### src/rtl/param_queue_pkg.sv
// Shared defaults and pointer helper for the parametrised circular-buffer queue.
package param_queue_pkg;

   localparam int QUEUE_WIDTH_DEF = 8;
   localparam int QUEUE_DEPTH_DEF = 8;

   // Explicit wrap so non-power-of-two depths never rely on counter overflow.
   function automatic logic [31:0] ptr_inc(input logic [31:0] ptr, input logic [31:0] depth);
      return (ptr == depth - 32'd1) ? 32'd0 : ptr + 32'd1;
   endfunction

endpackage

### src/rtl/param_queue_mem.sv
// DEPTH x WIDTH register array: one synchronous write port, one asynchronous read port.
module param_queue_mem #(
   parameter int WIDTH = 8,
   parameter int DEPTH = 8,
   parameter int PW    = 3
) (
   input  logic             clk,
   input  logic             we,
   input  logic [PW-1:0]    waddr,
   input  logic [WIDTH-1:0] wdata,
   input  logic [PW-1:0]    raddr,
   output logic [WIDTH-1:0] rdata
);

   // Contents are intentionally not reset; occupancy tracking makes stale words unreachable.
   logic [WIDTH-1:0] mem_q [DEPTH];

   always_ff @(posedge clk) begin
      if (we) mem_q[waddr] <= wdata;
   end

   assign rdata = mem_q[raddr];

endmodule

### src/rtl/param_queue.sv
// Parametrised FIFO with registered dequeue data and per-request ack pulses.
// Optional sticky overflow/underflow flags when PARAM_QUEUE_ERR_EN is defined.
module param_queue
   import param_queue_pkg::*;
#(
   parameter  int WIDTH     = QUEUE_WIDTH_DEF,
   parameter  int DEPTH     = QUEUE_DEPTH_DEF,
   parameter  int AFULL_LVL = DEPTH - 1,
   localparam int CW        = $clog2(DEPTH + 1),
   localparam int PW        = $clog2(DEPTH)
) (
   input  logic             clk_10khz,
   input  logic             reset,
   input  logic [WIDTH-1:0] data_in,
   input  logic             enqueue_in,
   input  logic             dequeue_in,
   output logic             ack_in,
   output logic             deq_ack_out,
   output logic [WIDTH-1:0] data_out,
   output logic [CW-1:0]    len_out,
   output logic             full_out,
   output logic             empty_out,
`ifdef PARAM_QUEUE_ERR_EN
   output logic             overflow_out,
   output logic             underflow_out,
`endif
   output logic             afull_out
);

   logic [PW-1:0]    wr_ptr_q, wr_ptr_d;
   logic [PW-1:0]    rd_ptr_q, rd_ptr_d;
   logic [CW-1:0]    count_q, count_d;
   logic [WIDTH-1:0] data_q, data_d;
   logic             ack_q, ack_d;
   logic             deq_ack_q, deq_ack_d;
   logic             enq_ok, deq_ok;
   logic [WIDTH-1:0] rd_word;

   param_queue_mem #(
      .WIDTH (WIDTH),
      .DEPTH (DEPTH),
      .PW    (PW)
   ) u_mem (
      .clk   (clk_10khz),
      .we    (enq_ok),
      .waddr (wr_ptr_q),
      .wdata (data_in),
      .raddr (rd_ptr_q),
      .rdata (rd_word)
   );

   always_comb begin
      deq_ok    = dequeue_in && (count_q != '0);
      // A dequeue in the same cycle frees the slot, so a full queue still accepts.
      enq_ok    = enqueue_in && ((count_q != CW'(DEPTH)) || deq_ok);
      wr_ptr_d  = wr_ptr_q;
      rd_ptr_d  = rd_ptr_q;
      count_d   = count_q;
      data_d    = data_q;
      ack_d     = enq_ok;
      deq_ack_d = deq_ok;
      if (enq_ok) wr_ptr_d = PW'(ptr_inc(32'(wr_ptr_q), 32'(DEPTH)));
      if (deq_ok) begin
         rd_ptr_d = PW'(ptr_inc(32'(rd_ptr_q), 32'(DEPTH)));
         data_d   = rd_word;
      end
      if (enq_ok && !deq_ok) count_d = count_q + CW'(1);
      if (deq_ok && !enq_ok) count_d = count_q - CW'(1);
   end

   always_ff @(posedge clk_10khz) begin
      if (reset) begin
         wr_ptr_q  <= '0;
         rd_ptr_q  <= '0;
         count_q   <= '0;
         data_q    <= '0;
         ack_q     <= 1'b0;
         deq_ack_q <= 1'b0;
      end else begin
         wr_ptr_q  <= wr_ptr_d;
         rd_ptr_q  <= rd_ptr_d;
         count_q   <= count_d;
         data_q    <= data_d;
         ack_q     <= ack_d;
         deq_ack_q <= deq_ack_d;
      end
   end

`ifdef PARAM_QUEUE_ERR_EN
   logic ovf_q, ovf_d;
   logic unf_q, unf_d;

   always_comb begin
      ovf_d = ovf_q | (enqueue_in & ~enq_ok);
      unf_d = unf_q | (dequeue_in & ~deq_ok);
   end

   always_ff @(posedge clk_10khz) begin
      if (reset) begin
         ovf_q <= 1'b0;
         unf_q <= 1'b0;
      end else begin
         ovf_q <= ovf_d;
         unf_q <= unf_d;
      end
   end

   assign overflow_out  = ovf_q;
   assign underflow_out = unf_q;
`endif

   assign ack_in      = ack_q;
   assign deq_ack_out = deq_ack_q;
   assign data_out    = data_q;
   assign len_out     = count_q;
   assign full_out    = (count_q == CW'(DEPTH));
   assign empty_out   = (count_q == '0);
   assign afull_out   = (count_q >= CW'(AFULL_LVL));

endmodule

### config.mk
export PLATFORM = ihp-sg13g2
export DESIGN_NAME = param_queue
export DESIGN_NICKNAME = d
export VERILOG_FILES = /design/src/rtl/param_queue_pkg.sv /design/src/rtl/param_queue_mem.sv /design/src/rtl/param_queue.sv
export SDC_FILE = /design/constraint.sdc
export NUM_CORES = 1
export LEC_CHECK = 0
export ABC_AREA = 1
export BUFFER_PORTS_ARGS = -buffer_cell sg13g2_buf_2
export CAP_MARGIN = 5
export CORE_UTILIZATION = 45
export CTS_BUF_LIST = sg13g2_buf_4 sg13g2_buf_8
export DETAILED_ROUTE_END_ITERATION = 7
export PLACE_DENSITY = 0.74
export SLEW_MARGIN = 20
export SYNTH_ARGS = -nofsm -noshare
export SYNTH_HDL_FRONTEND = slang
export SYNTH_HIERARCHICAL = 1
export SYNTH_SLANG_ARGS = --single-unit
export TNS_END_PERCENT = 20
### constraint.sdc
create_clock -name clk_10khz -period 2.1 [get_ports clk_10khz]
set_clock_uncertainty 0.15 [all_clocks]
set_input_delay 0.315 -clock clk_10khz [delete_from_list [all_inputs] [get_ports clk_10khz]]
set_output_delay 0.315 -clock clk_10khz [all_outputs]
set_load 0.005 [all_outputs]
==> impl_results.md, run 1 <==
* TritonRoute pass-1 iters at 4
* Routing usage on Metal2 at 17.1%
* CP top delay family: simple AND/OR/NAND/NOR gates
* Worst-Margin Slew at 0.248 ns
* Worst Hold Class: primary input to register
* CTS tree: done
* Vias per inst at 5.20
* FF-to-FF End: u_mem/mem_q[4][3]
* Post-DP HPWL at 10100 um
* Syn Area/Cell at 14.6 um^2
* Register area at 4120 um^2
* Wire length on Metal4 at 461 um
* Setup CP Type: register to register
* Metal3 routed WL at 5740 um
* Clock Latency Late Sink at 0.33 ns
* Clock Tree Buf Depth at 2
* Pwr/cell area at 472 nW/um^2
* Slowest cell on crit path: dfrbpq_1
* Die height at 167 um
* Crit start category: register
* Seq cells post-synth at 84
* GRT Max-Usage Layer: Metal2
* Rel. slew slack at 90.1%
* Tapcells at 0
* Hold path depth at 3
* Row Count at 34
* Final antenna-violating net count at 0
* Worst VDD drop at 11200 uV
* Synth cell types at 26
* Io pins at 29
* Pleak at 522 nW
* Final Wtd Congestion at 0.490
* WL Metal2 at 6940 um
* First-pass GRT wire length at 21800 um
* RSZ-0062 raised after global routing: no
* GR Overflow Total at 0
* CTS clk-pin slew, worst paths at 0.03 ns
* Critical Path Sink Type: register
* Failing checks: fanout limit
* Mapped Area at 7840 um^2
* Root Buffer: buf_4
* Setup-failing EPs final at 0
* Worst path depth at 8
* Worst Path Max Fanout at 8
* Die area at 27900 um^2
* Die width at 167 um
* Final hold viol count at 0
* Crit path required time at 2.15 ns
* Final min period at 1.59 ns
* Area added between synthesis and finish at 17.2%
* Remaining DRCs at 0
* Outcome: complete, but fails checks
* Hold Worst Slack at 0.0846 ns
* WL final at 13100 um
* Fill cells at 981
* Initial Utilization at 46.4%
* R2r startpoint: len_out[0]
* FF-to-FF path depth at 8
* Metal3 Usage GRT at 10.5%
* Setup total negative slack at 0 ns
* Worst setup path startpoint: len_out[0]
* Routed len/inst at 19.0 um
* Int Power at 3.41 mW
* Clk network pwr share at 23.3%
* Seq/Total Area, Yosys at 52.5%
* CTS resizes at 0
* Max Fclk at 627 MHz
* Switching part of the total at 21.4%
* Total track usage at 6.68%
* Power share of the combinational group at 15.8%
* Syn Inst Count at 537
* Largest net degree at the start of global routing at 17
* Crit-path max cell delay at 0.24 ns
* Iter 0 DRT Violations at 266
* N_diodes at 0
* Max-capacitance violation count at 0
* GR Util Metal4 at 0%
* Clk sinks at 84
* Worst Path Arrival at 1.65 ns
* Vias in the first global route at 3663
* Critical Path End: u_mem/mem_q[4][3]
* Total area of multi-input combinational cells at 2980 um^2
* Worst Path Buf+Inv at 2
* Cell Chain, Critical Path: nor2_2 -> nand4_1 -> nand2_1 -> inv_1 -> nor2b_2 -> nand3_1 -> buf_1 -> o21ai_1
* Max-fanout violation count at 1
* Warnings, synthesis at 4
* Vias at 3602
* Nets@finish at 695
* Share of cells above drive strength 1 at 10.2%
* Reg power frac at 60.9%
* R2R Setup Slk at 0.51 ns
* Psw at 926 uW
* H-tree depth at 4
* Final period utilization at 75.9%
* CORE AREA at 16900 um^2
* Initial antenna violation count at 0
* Post-CTS Setup Inserts at 0
* TritonCTS buffer count at 17
* Port bufs at 28
* Fin. max-slew vios at 0
## flip-flops by register name, indices dropped and copies added, names as in the netlist
name         count
ack_in           1
len_out          4
rd_ptr_q         3
data_out         8
wr_ptr_q         3
u_mem/mem_q     64
deq_ack_out      1
## final cells by class
type,instances,share of cell area [%]
repair buffers,70,6.87
tie cells,84,6.63
clock inverters,12,0.711
clock buffers,17,4.26
flip-flops and latches,84,44.8
multi-input cells,354,32.4
inverters,72,4.36
## how the worst min path moves through the flow
stage                      start                 to  slack, ns
5_1_grt               enqueue_in             ack_in       0.09
3_5_place_dp   u_mem/mem_q[0][0]  u_mem/mem_q[0][0]       0.13
4_1_cts               enqueue_in             ack_in       0.07
3_3_place_gp   u_mem/mem_q[0][4]  u_mem/mem_q[0][4]       0.13
6_report              enqueue_in             ack_in       0.08
2_1_floorplan  u_mem/mem_q[0][5]  u_mem/mem_q[0][5]       0.12
## layout by cell type (no fill, tap or decap), drive strengths merged
master / Yosys / layout
nand2b: 18 / 18
nand4: 2 / 2
nand2: 153 / 153
inv: 72 / 84
o21ai: 59 / 59
buf: 25 / 79
xnor2: 2 / 2
a21oi: 35 / 35
nor2: 39 / 39
dfrbpq: 84 / 84
nor3: 7 / 7
nor2b: 13 / 13
tiehi: 2 / 84
dlygate4sd3: 0 / 8
nand3: 24 / 24
and2: 2 / 2
## synthesized netlist by cell type
cell type,n,area [um^2]
buf_8,5,118
a21oi_1,33,299
nor2_2,5,54.4
nor3_2,2,32.7
and2_1,2,18.1
xnor2_1,2,29.0
nor2b_1,11,99.8
nor2b_2,2,25.4
inv_2,2,14.5
inv_4,1,10.9
nand4_1,2,21.8
tiehi,2,14.5
nand2b_1,16,145
nor3_1,5,45.4
inv_1,69,376
nand2_1,143,1040
nand2b_2,2,29.0
nand3_1,24,218
dfrbpq_1,84,4120
o21ai_1,59,535
nor2_1,34,247
a21oi_2,2,29.0
buf_4,7,102
buf_1,2,14.5
nand2_2,10,109
buf_2,11,99.8
## metrics by stage
stage                     area (um^2)  worst slack, ns  instances  utilization (%)  power, mW
after floorplan                  8440            0.780        619                -       3.13
after global placement           8600            0.481        656             50.9       3.30
after detailed placement         8600            0.415        656             50.9       3.33
after CTS                        9190            0.507        693             54.4       4.36
after global routing             9190            0.301        693             54.4       4.53
final                            9190            0.506        693             54.4       4.34
## worst register-to-register path, stage by stage (launching register included)
cell and delay [ns]:
dfrbpq_1 0.24, nor2_2 0.09, nand4_1 0.06, nand2_1 0.13, inv_1 0.11, nor2b_2 0.17
nand3_1 0.22, buf_1 0.19, o21ai_1 0.11
## power by group through the flow
stage / registers (mW) / clock network, mW / logic, mW
after floorplan: 2.63 / 0 / 0.498
after global placement: 2.65 / 0 / 0.647
after detailed placement: 2.66 / 0 / 0.670
after CTS: 2.64 / 1.03 / 0.683
after global routing: 2.66 / 1.10 / 0.778
final: 2.64 / 1.01 / 0.684
## cell families (layout without fill, tap and decap cells)
kind of cell	Yosys count	after routing	share of synthesized area, %
AND/OR/NAND/NOR	258	258	26.6
buffers and inverters	97	171	9.37
flip-flops	84	84	52.5
XOR/XNOR	2	2	0.370
AO/OA/AOI/OAI	94	94	11.0
other	2	84	0.185
## repair_timing
action / CTS / global route
endpoints found under the setup margin: 0 / 0
hold buffers: 8 / 0
endpoints found under the hold margin: 8 / 0
## routing by layer
layer   share of wire (%)  vias to the layer above
Metal1                  -                     1953
Metal2                 53                     1586
Metal3                 44                       63
Metal4                3.5                        0
Metal5                  0                        -
(Power assumes the default switching activity.)
==> inputs of run 2 (changes only) <==
Settings changed: PLACE_DENSITY 0.74 to 0.76.
Clock period 2.1 ns to 1.4 ns, I/O delays scaled along.
==> run 2 against run 1 <==
  * Combinational power rose by 58%
  * Count of clock-buffer cells in the layout did not move
  * Critical endpoint is now u_mem/mem_q[3][4]
  * Worst setup slack got worse by 0.43 ns
  * Sequential power rose by 50%
  * The run still ends with fanout limit unresolved
  * Register-to-register slack got worse by 0.43 ns
  * Worst hold slack got worse by 0.059 ns
  * Critical path type unchanged
==> impl_results.md, run 2 (synthesis gave the netlist of run 1 again) <==
* Tapcells at 0 (unchanged)
* Area added between synthesis and finish at 21.4% (was 17.2%)
* Routed len/inst at 18.5 um (was 19.0 um)
* Initial Utilization at 46.4% (unchanged)
* Iter 0 DRT Violations at 208 (was 266)
* Commonest non-fill, non-tap cell in the layout: nand2_1 (unchanged)
* Most frequent cells in the layout: 143 x nand2_1, 84 x tiehi, 81 x dfrbpq_1 (was 143 x nand2_1, 84 x dfrbpq_1, 84 x tiehi)
* Setup CP Type: register to register (unchanged)
* Nets@finish at 712 (was 695)
* Share of cells above drive strength 1 at 14.1% (was 10.2%)
* Post-DP Area at 8790 um^2 (was 8600 um^2)
* Fill cells at 956 (was 981)
* Io pins at 29 (unchanged)
* WL final at 13100 um (about the same)
* GR Overflow Total at 0 (unchanged)
* Largest reg by FF count: u_mem/mem_q (unchanged)
* Pwr/cell area at 688 nW/um^2 (was 472 nW/um^2)
* DP Worst Slack at 0.0129 ns (was 0.415 ns)
* Setup-failing EPs final at 0 (unchanged)
* Outcome: complete, but fails checks (unchanged)
* Initial antenna violation count at 0 (unchanged)
* Port bufs at 28 (unchanged)
* Vias at 3629 (was 3602)
* Max-fanout violation count at 1 (unchanged)
* RSZ-0062 raised after global routing: yes (was no)
* Vias in the first global route at 3612 (was 3663)
* CTS tree: done (unchanged)
* First-pass GRT wire length at 21500 um (was 21800 um)
* N_diodes at 0 (unchanged)
* Max FFs per register at 64 (unchanged)
* CTS clk-pin slew, worst paths at 0.04 ns (was 0.03 ns)
* Max-capacitance violation count at 0 (unchanged)
* H-tree depth at 4 (unchanged)
* Clk sinks at 84 (unchanged)
* Die width at 167 um (unchanged)
* Die height at 167 um (unchanged)
* Post-DP HPWL at 10100 um (about the same)
* Final Wtd Congestion at 0.481 (was 0.490)
* Setup total negative slack at 0 ns (unchanged)
* Final min period at 1.33 ns (was 1.59 ns)
* CORE AREA at 16900 um^2 (unchanged)
* Failing checks: fanout limit (unchanged)
* Largest net degree at the start of global routing at 17 (unchanged)
* Worst Path Max Fanout at 8 (unchanged)
* TritonCTS buffer count at 17 (unchanged)
* Root Buffer: buf_4 (unchanged)
* Worst setup margin at 0.0738 ns (was 0.506 ns)
* Fin. max-slew vios at 0 (unchanged)
* Crit start category: register (unchanged)
* Clock Latency Late Sink at 0.33 ns (about the same)
* Worst Path Arrival at 1.38 ns (was 1.65 ns)
* Crit path required time at 1.45 ns (was 2.15 ns)
* Final antenna-violating net count at 0 (unchanged)
* Worst Hold Class: primary input to register (unchanged)
* Final hold viol count at 0 (unchanged)
* Clock Tree Buf Depth at 2 (unchanged)
* Rel. slew slack at 89.8% (was 90.1%)
* Die area at 27900 um^2 (unchanged)
* Total track usage at 6.55% (was 6.68%)
* Worst-Margin Slew at 0.256 ns (was 0.248 ns)
* Max Fclk at 754 MHz (was 627 MHz)
* Remaining DRCs at 0 (unchanged)
* Vias per inst at 5.11 (was 5.20)
* Final period utilization at 94.7% (was 75.9%)
* Final Cell Area at 9520 um^2 (was 9190 um^2)
* Row Count at 34 (unchanged)
* Worst VDD drop at 14300 uV (was 11200 uV)
* Pleak at 509 nW (was 522 nW)
* TritonRoute pass-1 iters at 5 (was 4)
* Critical Path Sink Type: register (unchanged)
## run 2: changes by cell type in the layout (fill, tap and decap cells not counted)
cell           before  now
buf_1              34   26
dfrbpq_2            0    3
nor3_2              2    3
inv_2               2    3
buf_4               1    5
dfrbpq_1           84   81
buf_8              16   24
buf_2              28   40
inv_1              81   80
nor3_1              5    4
dlygate4sd3_1       8    9
## run 2: area by class of cell
class | count | area (um^2) | share of cell area, %
Sequential cell | 84 | 4120 | 43.3
Multi-Input combinational cell | 354 | 2980 | 31.3
Timing Repair Buffer | 87 | 945 | 9.93
Tie cell | 84 | 610 | 6.40
Inverter | 72 | 403 | 4.23
Clock buffer | 17 | 392 | 4.12
Clock inverter | 12 | 65.3 | 0.686
## run 2: final timing paths
kind | startpoint | end | slack [ns] | depth (start not counted)
setup / recovery | len_out[2] | u_mem/mem_q[3][4] | 0.07 | 9
hold reg to reg | u_mem/mem_q[4][3] | u_mem/mem_q[4][3] | 0.14 | 2
hold / removal | enqueue_in | wr_ptr_q[0] | 0.03 | 5
setup reg to reg | len_out[2] | u_mem/mem_q[3][4] | 0.07 | 9
## run 2: critical path, cell delays in order (launching register included)
cell and delay [ns]:
dfrbpq_2 0.20, inv_2 0.06, nand4_1 0.07, nand2_1 0.09, inv_2 0.06, nand2_2 0.10
nor3_2 0.17, buf_4 0.18, nor2_1 0.04, a21oi_1 0.08
## run 2: power breakdown
group          internal, mW  switching [mW]  total (mW)
Combinational         0.461           0.621        1.08
Sequential             3.81           0.151        3.96
Clock                 0.887           0.622        1.51
Total                  5.15            1.39        6.55
## run 2: layer usage
| layer | global-route usage (%) | routed length [um] |
|---|---|---|
| Metal4 | 0 | 288 |
| Metal3 | 9.78 | 5430 |
| Metal2 | 17.3 | 7400 |
| Metal5 | 0 | 0 |
## run 2: per-stage QoR
step / utilization, % / cells / total power, mW / hold slack [ns]
finish: 56.3 / 710 / 6.55 / 0.0257
global route: 56.3 / 710 / 6.86 / 0.0353
CTS: 55.5 / 703 / 6.56 / 0.0171
detailed placement: 52.0 / 665 / 5.02 / 0.129
global placement: 52.0 / 665 / 4.97 / 0.125
floorplan: - / 619 / 4.69 / 0.116
## run 2: repair_timing
action / in CTS / in global routing
endpoints found under the setup margin: 0 / 57
hold endpoints to repair: 12 / 0
resized for setup: 0 / 15
hold buffers: 9 / 0
setup buffers: 0 / 7
==> inputs of run 3 (changes only) <==
Settings changed: ABC_AREA 1 to not set, PLACE_DENSITY 0.76 to 0.77.
==> run 3 against run 2 <==
  * The flow still finishes with violations (fanout limit)
  * Utilization decreased by 0.17 points
  * Via count is 30% lower
  * Worst hold slack better by 0.039 ns
  * Die area down 5.3%
  * Clock power about the same
  * First-iteration DRC count shrank 42%
  * Fmax up 0.15%
  * Cell count fell by 35%
  * Synthesized cell count fell by 46%
  * Sequential share of layout area increased by 2.9 points
  * Combinational power down 41%
  * Largest cell class unchanged
==> impl_results.md, run 3 <==
* Outcome: complete, but fails checks (unchanged)
* Failing checks: fanout limit (unchanged)
* Final non-filler cell total at 461 (was 710)
* Seq/Total Area, Yosys at 56.2% (was 52.5%)
* Commonest non-fill, non-tap cell in the layout: tiehi (was nand2_1)
* Clock Latency Late Sink at 0.33 ns (about the same)
* Synth cell types at 34 (was 26)
* CTS tree: done (unchanged)
* Most frequent cells in the layout: 84 x tiehi, 83 x dfrbpq_1, 72 x mux2_1 (was 143 x nand2_1, 84 x tiehi, 81 x dfrbpq_1)
* Max Fclk at 755 MHz (was 754 MHz)
* Worst hold start: enqueue_in (unchanged)
* Worst-Margin Slew at 0.227 ns (was 0.256 ns)
* Total power at 6.04 mW (was 6.55 mW)
* Placed cell count at 419 (was 665)
* Vias per inst at 5.51 (was 5.11)
* CP top delay family: simple AND/OR/NAND/NOR gates (unchanged)
* Area added between synthesis and finish at 21.7% (was 21.4%)
* Mapped Area at 7320 um^2 (was 7840 um^2)
* TritonCTS buffer count at 17 (unchanged)
* Worst Hold Class: primary input to register (unchanged)
* Clock Tree Buf Depth at 2 (unchanged)
* Final hold viol count at 0 (unchanged)
* H-tree depth at 4 (unchanged)
* Worst Path Arrival at 0.96 ns (was 1.38 ns)
* TritonRoute pass-1 iters at 4 (was 5)
* Post-DP HPWL at 8410 um (was 10100 um)
* Hold path depth at 4 (was 5)
* Vias at 2538 (was 3629)
* Total track usage at 6.17% (was 6.55%)
* Max-capacitance violation count at 0 (unchanged)
* Iter 0 DRT Violations at 120 (was 208)
* Crit start category: register (unchanged)
* Root Buffer: buf_4 (unchanged)
* Crit path required time at 1.04 ns (was 1.45 ns)
* Hold Path Sink: len_out[3] (was wr_ptr_q[0])
* Syn Area/Cell at 25.2 um^2 (was 14.6 um^2)
* Top area cells in the synthesized netlist: dfrbpq_1 56%, mux2_1 18%, mux4_1 8.3%, nand2_1 1.9%, a21oi_2 1.6% (was dfrbpq_1 52%, nand2_1 13%, o21ai_1 6.8%, inv_1 4.8%, a21oi_1 3.8%)
* FF-to-FF End: u_mem/mem_q[7][3] (was u_mem/mem_q[3][4])
* Die area at 26400 um^2 (was 27900 um^2)
* RSZ-0062 raised after global routing: yes (unchanged)
* Die height at 163 um (was 167 um)
* Top_reg_cell synth: dfrbpq_1 (unchanged)
* Initial Utilization at 46.1% (was 46.4%)
* Remaining DRCs at 0 (unchanged)
* Largest net degree at the start of global routing at 17 (unchanged)
* Worst Path Max Fanout at 4 (was 8)
* Nets@finish at 463 (was 712)
* Crit-path max cell delay at 0.21 ns (was 0.20 ns)
* Tapcells at 0 (unchanged)
* Routed len/inst at 24.7 um (was 18.5 um)
* Rel. slew slack at 91.0% (was 89.8%)
* Worst Path Buf+Inv at 2 (was 3)
* Critical Path Sink Type: output port (was register)
* Slowest cell on crit path: dfrbpq_2 (unchanged)
* CORE AREA at 15900 um^2 (was 16900 um^2)
* Largest reg by FF count: u_mem/mem_q (unchanged)
* Final min period at 1.32 ns (was 1.33 ns)
* Seq cells post-synth at 84 (unchanged)
* R2R Setup Slk at 0.08 ns (was 0.07 ns)
* Top-count cell post-synth: dfrbpq_1 (was nand2_1)
* Pwr/cell area at 678 nW/um^2 (was 688 nW/um^2)
* FF-to-FF path depth at 7 (was 9)
* GR Overflow Total at 0 (unchanged)
* Setup-failing EPs final at 0 (unchanged)
* Synth area leader: dfrbpq_1 (unchanged)
* Final Wtd Congestion at 0.451 (was 0.481)
* R2r startpoint: len_out[3] (was len_out[2])
* Fin. max-slew vios at 0 (unchanged)
* Vias in the first global route at 2779 (was 3612)
* Synth top area share at 56.2% (was 52.5%)
* Max FFs per register at 64 (unchanged)
* Initial antenna violation count at 0 (unchanged)
* WL final at 11400 um (was 13100 um)
* Die width at 163 um (was 167 um)
* Final antenna-violating net count at 0 (unchanged)
* Synth top cells by count: 84 x dfrbpq_1, 72 x mux2_1, 19 x nand2_1, 16 x mux4_1, 15 x nor2_1 (was 143 x nand2_1, 84 x dfrbpq_1, 69 x inv_1, 59 x o21ai_1, 34 x nor2_1)
* Final Cell Area at 8910 um^2 (was 9520 um^2)
* Pleak at 495 nW (was 509 nW)
* Cell Chain, Critical Path: nor3_2 -> buf_1 -> and2_1 -> buf_2 (was inv_2 -> nand4_1 -> nand2_1 -> inv_2 -> nand2_2 -> nor3_2 -> buf_4 -> nor2_1 -> a21oi_1)
* Syn Inst Count at 291 (was 537)
* Share of cells above drive strength 1 at 19.7% (was 14.1%)
* Setup CP Type: register to output port (was register to register)
* Warnings, synthesis at 4 (unchanged)
* Worst VDD drop at 5200 uV (was 14300 uV)
* Row Count at 33 (was 34)
* N_diodes at 0 (unchanged)
* Max-fanout violation count at 1 (unchanged)
* Io pins at 29 (unchanged)
* Post-DP Area at 8230 um^2 (was 8790 um^2)
* Clk sinks at 84 (unchanged)
* Port bufs at 28 (unchanged)
* First-pass GRT wire length at 18300 um (was 21500 um)
* CTS clk-pin slew, worst paths at 0.04 ns (about the same)
* Final period utilization at 94.6% (was 94.7%)
-- run 3: cell count changes in the layout (fill, tap and decap cells not counted), moves of 7 or more --
cell and delta:
a21oi_1 -27, buf_1 -12, inv_1 -62, mux2_1 +72, mux4_1 +16, nand2_1 -124
nand2_2 -9, nand2b_1 -13, nand3_1 -22, nor2_1 -19, nor2b_1 -7, o21ai_1 -52
-- run 3: cell type report --
type / count / area (um^2)
repair buffers: 73 / 793
tie cells: 84 / 610
clock buffers: 17 / 392
fillers: 804 / 6960
flip-flops and latches: 84 / 4120
clock inverters: 12 / 65.3
multi-input cells: 185 / 2900
inverters: 6 / 32.7
-- run 3: repair_timing --
action / CTS / global route
resized for setup: 2 / 5
setup endpoints to repair: 2 / 15
pin swaps: 1 / 0
endpoints found under the hold margin: 66 / 0
setup buffers: 2 / 2
hold buffers: 9 / 0
-- run 3: tightest hold or removal path, delay by kind of cell --
| kind | cells | cell delay, ns |
|---|---|---|
| buffers and inverters | 2 | 0.17 |
| AND/OR/NAND/NOR | 2 | 0.13 |
-- run 3: cell families after synthesis --
| kind of cell | Yosys count | synth area share [%] |
|---|---|---|
| other | 2 | 0.198 |
| AOI/OAI and AO/OA | 25 | 3.94 |
| buffers and inverters | 20 | 3.97 |
| muxes | 88 | 26.2 |
| DFF | 84 | 56.2 |
| and+or+nand+nor | 67 | 8.50 |
| xor gates and xnor gates | 5 | 0.992 |
-- run 3: routing by layer --
| layer | vias to the layer above | global-route usage, % | wire (um) |
|---|---|---|---|
| Metal5 | - | 0 | 0 |
| Metal4 | 0 | 0.0347 | 158 |
| Metal3 | 34 | 9.63 | 4940 |
| Metal2 | 1128 | 15.7 | 6290 |
| Metal1 | 1376 | - | - |
-- run 3: how the worst max path moves through the flow --
stage	startpoint	endpoint	slack (ns)	cells past startpoint
final	len_out[0]	full_out	0.08	4
after global routing	len_out[3]	u_mem/mem_q[7][2]	-0.006	7
after CTS	len_out[2]	afull_out	0.03	4
after detailed placement	dequeue_in	u_mem/mem_q[0][3]	0.04	7
after global placement	dequeue_in	u_mem/mem_q[0][4]	0.07	7
after floorplan	len_out[0]	u_mem/mem_q[1][0]	0.04	8
-- run 3: metrics by stage --
step	TNS, ns	worst slack [ns]	utilization, %	hold slack (ns)
global placement	0	0.0696	51.9	0.144
global route	-0.0133	-0.00569	56.1	0.0646
detailed placement	0	0.0440	51.9	0.150
CTS	0	0.0264	55.8	0.0488
floorplan	0	0.0438	-	0.144
finish	0	0.0758	56.1	0.0648
-- run 3: power breakdown --
group / internal [mW] / switching (mW)
Combinational: 0.401 / 0.231
Clock: 0.886 / 0.635
Sequential: 3.75 / 0.137
Total: 5.04 / 1.00
